### config.mk
export PLATFORM = asap7
export DESIGN_NAME = root_sched
export DESIGN_NICKNAME = d
export VERILOG_FILES = /design/src/rtl/root_sched.sv
export SDC_FILE = /design/constraint.sdc
export NUM_CORES = 1
export LEC_CHECK = 0
export BUFFER_PORTS_ARGS = -buffer_cell BUFx2_ASAP7_75t_R
export CORE_AREA = 2 2 13.2 13.4
export CORNER = TC
export CTS_BUF_LIST = BUFx4_ASAP7_75t_R
export DETAILED_ROUTE_END_ITERATION = 6
export DIE_AREA = 0 0 15.2 15.4
export PLACE_DENSITY = 0.66
export SLEW_MARGIN = 10
export SYNTH_ARGS = -nofsm -noshare
export SYNTH_HDL_FRONTEND = slang
export SYNTH_SLANG_ARGS = --single-unit
### constraint.sdc
# times in ps, capacitances in fF
create_clock -name clk -period 350 [get_ports clk]
set_clock_uncertainty 20 [all_clocks]
set_input_delay 17.5 -clock clk [delete_from_list [all_inputs] [get_ports clk]]
set_output_delay 17.5 -clock clk [all_outputs]
set_load 2 [all_outputs]
### src/rtl/root_sched.sv
// root_sched: round-robin front end for a shared root engine.
// Accepts one job at a time from up to four requesters, starts the engine,
// waits for its result and returns it with the requester id. Exponent 0 is
// rejected without touching the engine. Tracks engine latency per job.
module root_sched #(
  parameter int NREQ  = 4,
  parameter int LAT_W = 8
) (
  input  logic                clk,
  input  logic                rst_n,
  input  logic [NREQ-1:0]     req_valid,
  output logic [NREQ-1:0]     req_ready,
  input  logic [NREQ*10-1:0]  req_radicand,
  input  logic [NREQ*3-1:0]   req_exp,
  output logic                resp_valid,
  input  logic                resp_ready,
  output logic [1:0]          resp_id,
  output logic [19:0]         resp_data,
  output logic                resp_err,
  output logic                eng_in_valid,
  output logic [9:0]          eng_in_data_1,
  output logic [2:0]          eng_in_data_2,
  input  logic                eng_out_valid,
  input  logic [19:0]         eng_out_data,
  output logic [LAT_W-1:0]    last_latency
);

  typedef enum logic [1:0] {IDLE, ISSUE, WAIT, RESP} state_t;

  state_t           state;
  state_t           state_nxt;
  logic [1:0]       rr_ptr;
  logic [1:0]       job_id;
  logic [9:0]       job_rad;
  logic [2:0]       job_exp;
  logic [19:0]      data_q;
  logic             err_q;
  logic [LAT_W-1:0] lat_cnt;

  // Requester view padded to four slots so the id can index it directly.
  logic [3:0]       vld_pad;
  logic [9:0]       rad_arr [4];
  logic [2:0]       exp_arr [4];
  logic [3:0]       rdy_pad;

  logic             grant_vld;
  logic [1:0]       grant_id;
  logic [1:0]       idx;
  logic             xfer;
  logic             grant_err;

  function automatic logic [LAT_W-1:0] sat_inc(input logic [LAT_W-1:0] v);
    return (&v) ? v : v + {{(LAT_W-1){1'b0}}, 1'b1};
  endfunction

  for (genvar g = 0; g < 4; g++) begin : g_unpack
    if (g < NREQ) begin : g_act
      assign vld_pad[g] = req_valid[g];
      assign rad_arr[g] = req_radicand[10*g +: 10];
      assign exp_arr[g] = req_exp[3*g +: 3];
    end else begin : g_pad
      assign vld_pad[g] = 1'b0;
      assign rad_arr[g] = '0;
      assign exp_arr[g] = '0;
    end
  end

  // Round-robin search starting at rr_ptr, wrapping at NREQ.
  always_comb begin
    grant_vld = 1'b0;
    grant_id  = '0;
    idx       = '0;
    for (int k = 0; k < NREQ; k++) begin
      idx = 2'((int'(rr_ptr) + k) % NREQ);
      if (!grant_vld && vld_pad[idx]) begin
        grant_vld = 1'b1;
        grant_id  = idx;
      end
    end
  end

  // A grant only happens in IDLE once a lingering engine result has dropped;
  // rst_n gating keeps req_ready low while reset is held.
  assign xfer      = rst_n && (state == IDLE) && grant_vld && !eng_out_valid;
  assign grant_err = (exp_arr[grant_id] == 3'd0);

  // Next-state and Moore outputs.
  always_comb begin
    state_nxt     = state;
    rdy_pad       = '0;
    resp_valid    = 1'b0;
    eng_in_valid  = 1'b0;
    eng_in_data_1 = '0;
    eng_in_data_2 = '0;
    case (state)
      IDLE: begin
        rdy_pad[grant_id] = xfer;
        if (xfer) state_nxt = grant_err ? RESP : ISSUE;
      end
      ISSUE: begin
        eng_in_valid  = 1'b1;
        eng_in_data_1 = job_rad;
        eng_in_data_2 = job_exp;
        state_nxt     = WAIT;
      end
      WAIT: begin
        eng_in_data_1 = job_rad;
        eng_in_data_2 = job_exp;
        if (eng_out_valid) state_nxt = RESP;
      end
      RESP: begin
        resp_valid = 1'b1;
        if (resp_ready) state_nxt = IDLE;
      end
      default: state_nxt = IDLE;
    endcase
  end

  assign req_ready = rdy_pad[NREQ-1:0];
  assign resp_id   = job_id;
  assign resp_data = data_q;
  assign resp_err  = err_q;

  // State register.
  always_ff @(posedge clk or negedge rst_n) begin
    if (!rst_n) state <= IDLE;
    else        state <= state_nxt;
  end

  // Arbitration pointer and job capture on transfer.
  always_ff @(posedge clk or negedge rst_n) begin
    if (!rst_n) begin
      rr_ptr  <= '0;
      job_id  <= '0;
      job_rad <= '0;
      job_exp <= '0;
    end else if (xfer) begin
      rr_ptr  <= 2'((int'(grant_id) + 1) % NREQ);
      job_id  <= grant_id;
      job_rad <= rad_arr[grant_id];
      job_exp <= exp_arr[grant_id];
    end
  end

  // Response payload and engine latency measurement.
  always_ff @(posedge clk or negedge rst_n) begin
    if (!rst_n) begin
      data_q       <= '0;
      err_q        <= 1'b0;
      lat_cnt      <= '0;
      last_latency <= '0;
    end else begin
      if (xfer) begin
        data_q  <= '0;
        err_q   <= grant_err;
        lat_cnt <= '0;
      end
      if (state == ISSUE || state == WAIT) lat_cnt <= sat_inc(lat_cnt);
      if (state == WAIT && eng_out_valid) begin
        data_q       <= eng_out_data;
        last_latency <= lat_cnt;
      end
    end
  end

endmodule

==> flow_summary.toml, run 1 <==
[setup_path]
max_stage_delay_ps = 79
cp.required_ps = 313
start_kind = "flip-flop"
cp.arrival_ps = 301
worstPathMaxFanout = 14
cp_top_family = "flip-flops"
crit_type = "reg2out"
critPathCaptureType = "primary output"
crit_chain = "AND2x2 > OA21x2 > AO221x2 > BUFx6f > AND3x1 > BUFx2"
cpMaxStageDelayCell = "DFFASRHQNx1"
path_buf_inv = 2

[cts]
htreeDepth = 2
clk_root_buffer_cell = "BUFx4"
cts_buffers = 5
clockBufferDepth = 2
clk_latency_ps = 60
clock_sinks = 56
clk_pin_slew_ps = 32
cts_tree = "done"

[logic_synthesis]
netlist_area_um2 = 48.9
synth_compound_area_frac = 0.284
synthXorXnorAreaFrac = 0.0131
yosys.area_share.simple = 0.174
synth_common_cells = "DFFASRHQNx1, INVx1, AO21x1"
synthAdderAreaFrac = 0
synth_seq_cells = 56
synth_top_area_frac = 0.434
yosys.area.top_type = "DFFASRHQNx1"
yosysWarnings = 1
synth_ff_type = "DFFASRHQNx1"
yosys.cell_types.count = 37
async_flop_share = 1.00
netlist_top_cells_area = "DFFASRHQNx1, OA21x2, AO21x1, AND2x2, INVx1"
avgSynthCellArea_um2 = 0.139
postSynthCellCount = 353
seq_area_frac_synth = 0.434
synth_comb_area_leader = "compound AO/OA/AOI/OAI gates"
synth.most_common_cell = "DFFASRHQNx1"

[timing]
tns_ps = 0
finalMaxSlewViolations = 0
min_period_ps = 339
hold_violations = 0
min_period_over_period = 0.968
slew_headroom = 0.440
rsz0062_at_grt = "no"
setup_violations = 0
fmax_mhz = 2950
worst_slew_pin_slew_ps = 179

[power]
vdd_ir_drop_max_v = 0.00920
switching_share = 0.373
p_clk_frac = 0.078
seqPwrFrac = 0.297
p_int_mw = 0.735
leakage_nw = 52.9
switching_power_mw = 0.437
powerDensity_mw_per_mm2 = 16300
comb_power_share = 0.625

[placement]
gp_congestion = 0.551
place.port_buffers = 129
post-dp-hpwl_um = 987

[cells_and_area]
area_growth_pct = 47.1
fin_nets = 735
fill_cells = 666
drive_above_1_share = 0.572
fin_util = 0.584
antenna_cells = 0

[run]
maxCapViolCount = 0

[global_routing]
grt_first_pass_wirelength_um = 2080
grt_pass1_vias = 4035
grt_usage = 0.0674
grt_max_degree = 57
grt_overflow_total = 0

[detailed_routing]
wl_um = 1340
via_per_inst = 5.93
drt-wirelength-per-cell_um = 1.81
ant_nets = 0
num_vias = 4374
drc = 0
drtIter0Drc = 171
first_pass_iters = 3

[floorplanning]
die_w_um = 15.2
initial_utilization = 0.397
die_h_um = 15.4
coreArea_um2 = 123
rows = 41
pin_count = 130
die-area_um2 = 234

[hold_path]
hold_path.class = "in2reg"

[run_status]
outcome = "completed"
through the flow:
stage,worst slack (ps),cells,area [um2],power (mW),hold slack (ps)
after floorplan,34.7,408,51.3,0.841,-23.7
after global placement,29.7,608,62.1,0.973,24.7
after detailed placement,23.4,608,62.1,0.979,24.9
after CTS,0.0603,734,71.6,1.17,0.165
after global routing,1.14,738,72.0,1.22,2.12
final,11.3,738,72.0,1.17,3.71
power by group through the flow:
stage,clock network [mW],logic [mW],registers (mW)
after floorplan,0,0.490,0.351
after global placement,0,0.618,0.355
after detailed placement,0,0.623,0.357
after CTS,0.0942,0.728,0.349
after global routing,0.0992,0.772,0.353
final,0.0912,0.732,0.349
kinds of logic after synthesis:
family	count (synthesis)
buf+inv	74
compound gates	123
xor+xnor	4
other cells	1
flops	56
simple gates	95
worst min-delay path, stage by stage:
cell,delay [ps]
BUFx2,14
AOI211x1,18
OA222x2,28
OA21x2,24
timing repair:
| item | in CTS | in global routing |
|---|---|---|
| gates resized for setup | 2 | 2 |
| gates cloned | 0 | 0 |
| endpoints found under the setup margin | 4 | 3 |
| hold endpoints to repair | 90 | 3 |
| pin swaps | 2 | 2 |
| hold buffers | 111 | 1 |
| setup buffers | 7 | 3 |
metal layers:
| layer | routed length, um | global-route usage |
|---|---|---|
| M2 | 468 | 0.138 |
| M5 | 56 | 0.0169 |
| M3 | 650 | 0.139 |
| M4 | 163 | 0.0356 |
| M6 | 0 | 0 |
| M7 | 0 | 0 |
sequential cells by signal, indices dropped and copies added (netlist names):
register	cells
rr_ptr	2
resp_data	20
last_latency	8
job_exp	3
resp_err	1
job_rad	10
lat_cnt	8
resp_id	2
state	2
path summary, 6_finish.rpt:
check / startpoint / slack (ps) / depth (start not counted) / endpoint
worst min-delay path: req_exp[3] / 4 / 4 / state[1]$_DFFE_PN0P_
max in group asynchronous: rst_n / 254 / 4 / resp_data[0]$_DFFE_PN0P_
worst max register to register: rr_ptr[1]$_DFFE_PN0P_ / 14 / 9 / job_rad[3]$_DFFE_PN0P_
worst min register to register: resp_id[0]$_DFFE_PN0P_ / 36 / 1 / resp_id[0]$_DFFE_PN0P_
min in group asynchronous: rst_n / 8 / 4 / last_latency[0]$_DFFE_PN0P_
worst max-delay path: rr_ptr[1]$_DFFE_PN0P_ / 11 / 6 / req_ready[0]
layout make-up:
cell class	instances	area, um2	share of cell area
clock buffers	5	0.510	0.00709
clock inverters	3	0.233	0.00324
inverters	48	2.11	0.0294
multi-input cells	222	23.1	0.321
flip-flops and latches	56	21.2	0.295
well taps	82	2.39	0.0332
tie cells	56	2.45	0.0340
repair buffers	266	19.9	0.277
cells in the final DEF (no fill, tap or decap), drive strengths merged, types with 2 or more instances in the layout:
master     instances
OAI21             10
AND3              10
BUF              271
AO21              44
AO221              4
AO31               2
OA21              37
OR2                2
INV               51
OR3               14
AOI211             6
NAND2             12
OA31               4
DFFASRHQN         56
AO22               5
OA211              7
OR4                2
XNOR2              2
NOR2              17
TIEHI             56
AND2              36
XOR2               2
No activity file was read; power rests on OpenSTA's default activity.
==> inputs of run 2 (changes only) <==
==> config.mk (replaced) <==
export PLATFORM = asap7
export DESIGN_NAME = root_sched
export DESIGN_NICKNAME = d
export VERILOG_FILES = /design/src/rtl/root_sched.sv
export SDC_FILE = /design/constraint.sdc
export NUM_CORES = 1
export LEC_CHECK = 0
export BUFFER_PORTS_ARGS = -buffer_cell BUFx2_ASAP7_75t_R
export CORE_AREA = 2 2 12 12.2
export CORNER = TC
export CTS_BUF_LIST = BUFx4_ASAP7_75t_R
export DETAILED_ROUTE_END_ITERATION = 6
export DIE_AREA = 0 0 14 14.2
export PLACE_DENSITY = 0.79
export SYNTH_ARGS = -nofsm -noshare
export SYNTH_HDL_FRONTEND = slang
export SYNTH_SLANG_ARGS = --single-unit
==> flow_summary.toml, run 2 (synthesized netlist as in run 1, its figures left out) <==
[floorplanning]
pin_count = 130
die_w_um = 14
initial_utilization = 0.493
rows = 37
die_h_um = 14.2
coreArea_um2 = 99.3
die-area_um2 = 199

[global_routing]
grt_overflow_total = 0
grt_first_pass_wirelength_um = 2090
grt_usage = 0.0802
grt_pass1_vias = 4125
grt_max_degree = 57

[detailed_routing]
wl_um = 1370
first_pass_iters = 4
num_vias = 4427
drtIter0Drc = 101
ant_nets = 0
drt-wirelength-per-cell_um = 1.86
drc = 0
via_per_inst = 6.04

[cells_and_area]
layout_commonest_cell = "BUFx2"
regArea_um2 = 21.2
drive_above_1_share = 0.575
layout_common_cells = "BUFx2, DFFASRHQNx1, TIEHIx1"
fill_cells = 493
fin_nets = 738
largest_reg_flops = 20
area_growth_pct = 47.5
antenna_cells = 0
multiInputGateArea_um2 = 23.1
finalNonFillerCells = 733

[setup_path]
cp.arrival_ps = 305
critPathCaptureType = "primary output"
worstPathMaxFanout = 31
start_kind = "flip-flop"
cp.required_ps = 313
crit_type = "reg2out"

[power]
seqPwrFrac = 0.295
leakage_nw = 53.6
switching_power_mw = 0.445
comb_power_share = 0.629
p_int_mw = 0.743
p_clk_frac = 0.077
powerDensity_mw_per_mm2 = 16500
vdd_ir_drop_max_v = 0.00655
p_total_mw = 1.19
switching_share = 0.374

[cts]
cts_tree = "done"
clk_root_buffer_cell = "BUFx4"
htreeDepth = 2
clk_latency_ps = 60
clk_pin_slew_ps = 31
cts_buffers = 5
clock_sinks = 56
clockBufferDepth = 2

[timing]
setup_violations = 0
fmax_mhz = 2920
setup_slack_ps = 7.40
rsz0062_at_grt = "yes"
worst_slew_pin_slew_ps = 177
finalMaxSlewViolations = 0
min_period_ps = 343
slew_headroom = 0.447
hold_violations = 0
min_period_over_period = 0.979

[placement]
place.port_buffers = 129
gp_congestion = 0.556
dp_slack_ps = 27.8
post-dp-hpwl_um = 994
post-place-cells = 599

[run]
maxCapViolCount = 0

[hold_path]
hold_path.class = "in2reg"

[run_status]
outcome = "completed"
-- run 2: final cells by class --
cell class | count | area share
Multi-Input combinational cell | 222 | 0.320
Sequential cell | 56 | 0.294
Timing Repair Buffer | 269 | 0.282
Tie cell | 56 | 0.0339
Tap cell | 74 | 0.0299
Inverter | 48 | 0.0295
Clock buffer | 5 | 0.00707
Clock inverter | 3 | 0.00323
-- run 2: critical path, stage by stage (launching register included) --
cell         delay [ps]
DFFASRHQNx1          80
AND5x1               52
BUFx6f               33
AND3x2               42
BUFx2                25
-- run 2: power groups by stage --
stage | combinational, mW | sequential (mW) | clock [mW]
finish | 0.747 | 0.350 | 0.0911
global route | 0.784 | 0.354 | 0.0979
CTS | 0.722 | 0.350 | 0.0928
detailed placement | 0.618 | 0.360 | 0
global placement | 0.609 | 0.358 | 0
floorplan | 0.490 | 0.351 | 0
-- run 2: repair_timing --
item	4_1_cts	5_1_grt
setup endpoints to repair	4	7
setup buffers	8	9
pin swaps	1	2
resized for setup	2	6
gates cloned	0	0
hold endpoints to repair	89	7
hold buffers	107	2
-- run 2: worst paths after layout --
| kind | from | end | slack (ps) | cells after the start |
|---|---|---|---|---|
| min in group asynchronous | rst_n | last_latency[2]$_DFFE_PN0P_ | 10 | 4 |
| hold reg to reg | resp_id[0]$_DFFE_PN0P_ | resp_id[0]$_DFFE_PN0P_ | 36 | 1 |
| max in group asynchronous | rst_n | job_rad[9]$_DFFE_PN0P_ | 253 | 4 |
| setup reg to reg | rr_ptr[1]$_DFFE_PN0P_ | job_exp[0]$_DFFE_PN0P_ | 10 | 9 |
| setup / recovery | state[0]$_DFFE_PN0P_ | req_ready[3] | 7 | 4 |
| hold / removal | req_exp[4] | state[1]$_DFFE_PN0P_ | 3 | 4 |
-- run 2: metal layers --
layer,track usage,vias up,wire (um)
M7,0,-,0
M6,0,0,0
M5,0.0219,0,79
M4,0.0367,72,163
M3,0.173,311,676
M2,0.158,2311,446
M1,-,1733,-
-- run 2: per-stage QoR --
step	area (um2)	hold slack [ps]	utilization	TNS, ps
floorplan	51.3	-23.7	-	0
global placement	61.7	24.7	0.622	0
detailed placement	61.7	25.1	0.622	0
CTS	71.1	0.00158	0.716	0
global route	72.2	0.689	0.727	-2.07
finish	72.2	2.93	0.727	0
==> inputs of run 3 (changes only) <==
--- a/config.mk
+++ b/config.mk
@@ -8,7 +8,6 @@
 export BUFFER_PORTS_ARGS = -buffer_cell BUFx2_ASAP7_75t_R
 export CORE_AREA = 2 2 12 12.2
 export CORNER = TC
-export CTS_BUF_LIST = BUFx4_ASAP7_75t_R
 export DETAILED_ROUTE_END_ITERATION = 6
 export DIE_AREA = 0 0 14 14.2
 export PLACE_DENSITY = 0.79
==> constraint.sdc (replaced) <==
# times in ps, capacitances in fF
create_clock -name clk -period 440 [get_ports clk]
set_clock_uncertainty 20 [all_clocks]
set_input_delay 22 -clock clk [delete_from_list [all_inputs] [get_ports clk]]
set_output_delay 22 -clock clk [all_outputs]
set_load 2 [all_outputs]
==> flow_summary.toml, run 3 (synthesized netlist as in run 1, its figures left out) <==
[run_status]
outcome = "completed"

[detailed_routing]
ant_nets = 0
drtIter0Drc = 155
drc = 0
num_vias = 4358
first_pass_iters = 3
wl_um = 1350
drt-wirelength-per-cell_um = 1.89
via_per_inst = 6.10

[power]
powerDensity_mw_per_mm2 = 13000
vdd_ir_drop_max_v = 0.00527
leakage_nw = 50.4

[hold_path]
hold_path.class = "in2reg"
hp-start = "eng_out_data[17]"
min_path_cells = 5

[floorplanning]
die_h_um = 14.2
die_w_um = 14
die-area_um2 = 199
rows = 37
coreArea_um2 = 99.3
pin_count = 130
initial_utilization = 0.493

[cts]
clock_sinks = 56
postCtsSetupBuffers = 0
cts_tree = "done"
clk_pin_slew_ps = 55
clk_latency_ps = 62
clk_root_buffer_cell = "BUFx2"
htreeDepth = 2
cts_buffers = 5
clockBufferDepth = 2
cts_resized = 0

[cells_and_area]
layout_common_cells = "BUFx2, DFFASRHQNx1, TIEHIx1"
fin_nets = 719
layout_commonest_cell = "BUFx2"
largest_reg_flops = 20
drive_above_1_share = 0.558
antenna_cells = 0
finalNonFillerCells = 714
area_growth_pct = 43.3

[setup_path]
crit_type = "reg2out"
cp.required_ps = 398
start_kind = "flip-flop"
critPathCaptureType = "primary output"
cp.arrival_ps = 353
r2r_slack_ps = 52
r2r-start = "rr_ptr[0]$_DFFE_PN0P_"
worst_r2r_endpoint = "job_exp[2]$_DFFE_PN0P_"
worstPathMaxFanout = 14
reg2reg_depth = 7
crit_end = "req_ready[2]"
crit_start = "rr_ptr[1]$_DFFE_PN0P_"

[global_routing]
grt_max_degree = 57
grt_first_pass_wirelength_um = 2120
grt_overflow_total = 0
grt_usage = 0.0811
grt_pass1_vias = 4236

[placement]
place.port_buffers = 129
post-place-cells = 591
post-dp-hpwl_um = 969
gp_congestion = 0.539

[timing]
tns_ps = 0
min_period_ps = 395
rsz0062_at_grt = "no"
fmax_mhz = 2530
setup_violations = 0
finalMaxSlewViolations = 0
min_period_over_period = 0.899
hold_violations = 0
slew_headroom = 0.412
worst_slew_pin_slew_ps = 188

[run]
maxCapViolCount = 0
[run 3: cell types whose count changed in the layout (fill, tap and decap cells not counted), moves of 2 or more]
cell / previous run / this run
BUFx3: 28 / 6
INVx2: 3 / 1
BUFx6f: 5 / 0
BUFx4: 5 / 0
BUFx2: 236 / 249
[run 3: how the worst min path moves through the flow]
stage / to / slack [ps]
after global routing: resp_data[17]$_DFFE_PN0P_ / 0.6
final: resp_data[17]$_DFFE_PN0P_ / 4
after CTS: job_rad[7]$_DFFE_PN0P_ / 0.6
after detailed placement: resp_data[17]$_DFFE_PN0P_ / 30
after global placement: resp_data[4]$_DFFE_PN0P_ / 29
after floorplan: job_exp[0]$_DFFE_PN0P_ / -19
[run 3: stage by stage]
stage	hold slack (ps)	total power, mW	cell area [um2]	utilization	worst slack (ps)
after floorplan	-19.2	0.669	51.3	-	125
after global placement	29.2	0.758	60.9	0.614	98.6
after detailed placement	29.5	0.766	60.9	0.614	92.8
after CTS	0.554	0.908	70.0	0.705	44.3
after global routing	0.623	0.948	70.1	0.706	27.5
final	3.84	0.910	70.1	0.706	44.6
[run 3: critical path: stages, from the launching register on]
cell         delay [ps]
DFFASRHQNx1          83
INVx1                23
AND2x2               25
AO221x1              62
BUFx3                45
AND3x1               30
BUFx2                23
[run 3: metal layers]
layer	share of wire	GRT usage	wire length [um]
M2	0.34	0.169	457
M5	0.051	0.0165	69
M4	0.12	0.0341	160
M3	0.49	0.174	661
M6	0	0	0
M7	0	0	0
[run 3: cell type report]
cell class	instances	area, um2
Clock buffer	6	0.569
Clock inverter	2	0.219
Fill cell	548	29.2
Inverter	48	2.11
Multi-Input combinational cell	222	23.1
Sequential cell	56	21.2
Tap cell	74	2.16
Tie cell	56	2.45
Timing Repair Buffer	250	18.3
[run 3: timing repair]
| item | in CTS | in global routing |
|---|---|---|
| endpoints found under the hold margin | 91 | 9 |
| endpoints found under the setup margin | 0 | 0 |
| hold buffers | 113 | 2 |
[run 3: power breakdown]
part	total (mW)	switching [mW]	internal, mW	leakage [nW]
Sequential	0.288	0.0455	0.242	9.35
Clock	0.0760	0.0514	0.0247	0.929
Combinational	0.546	0.253	0.293	40.1
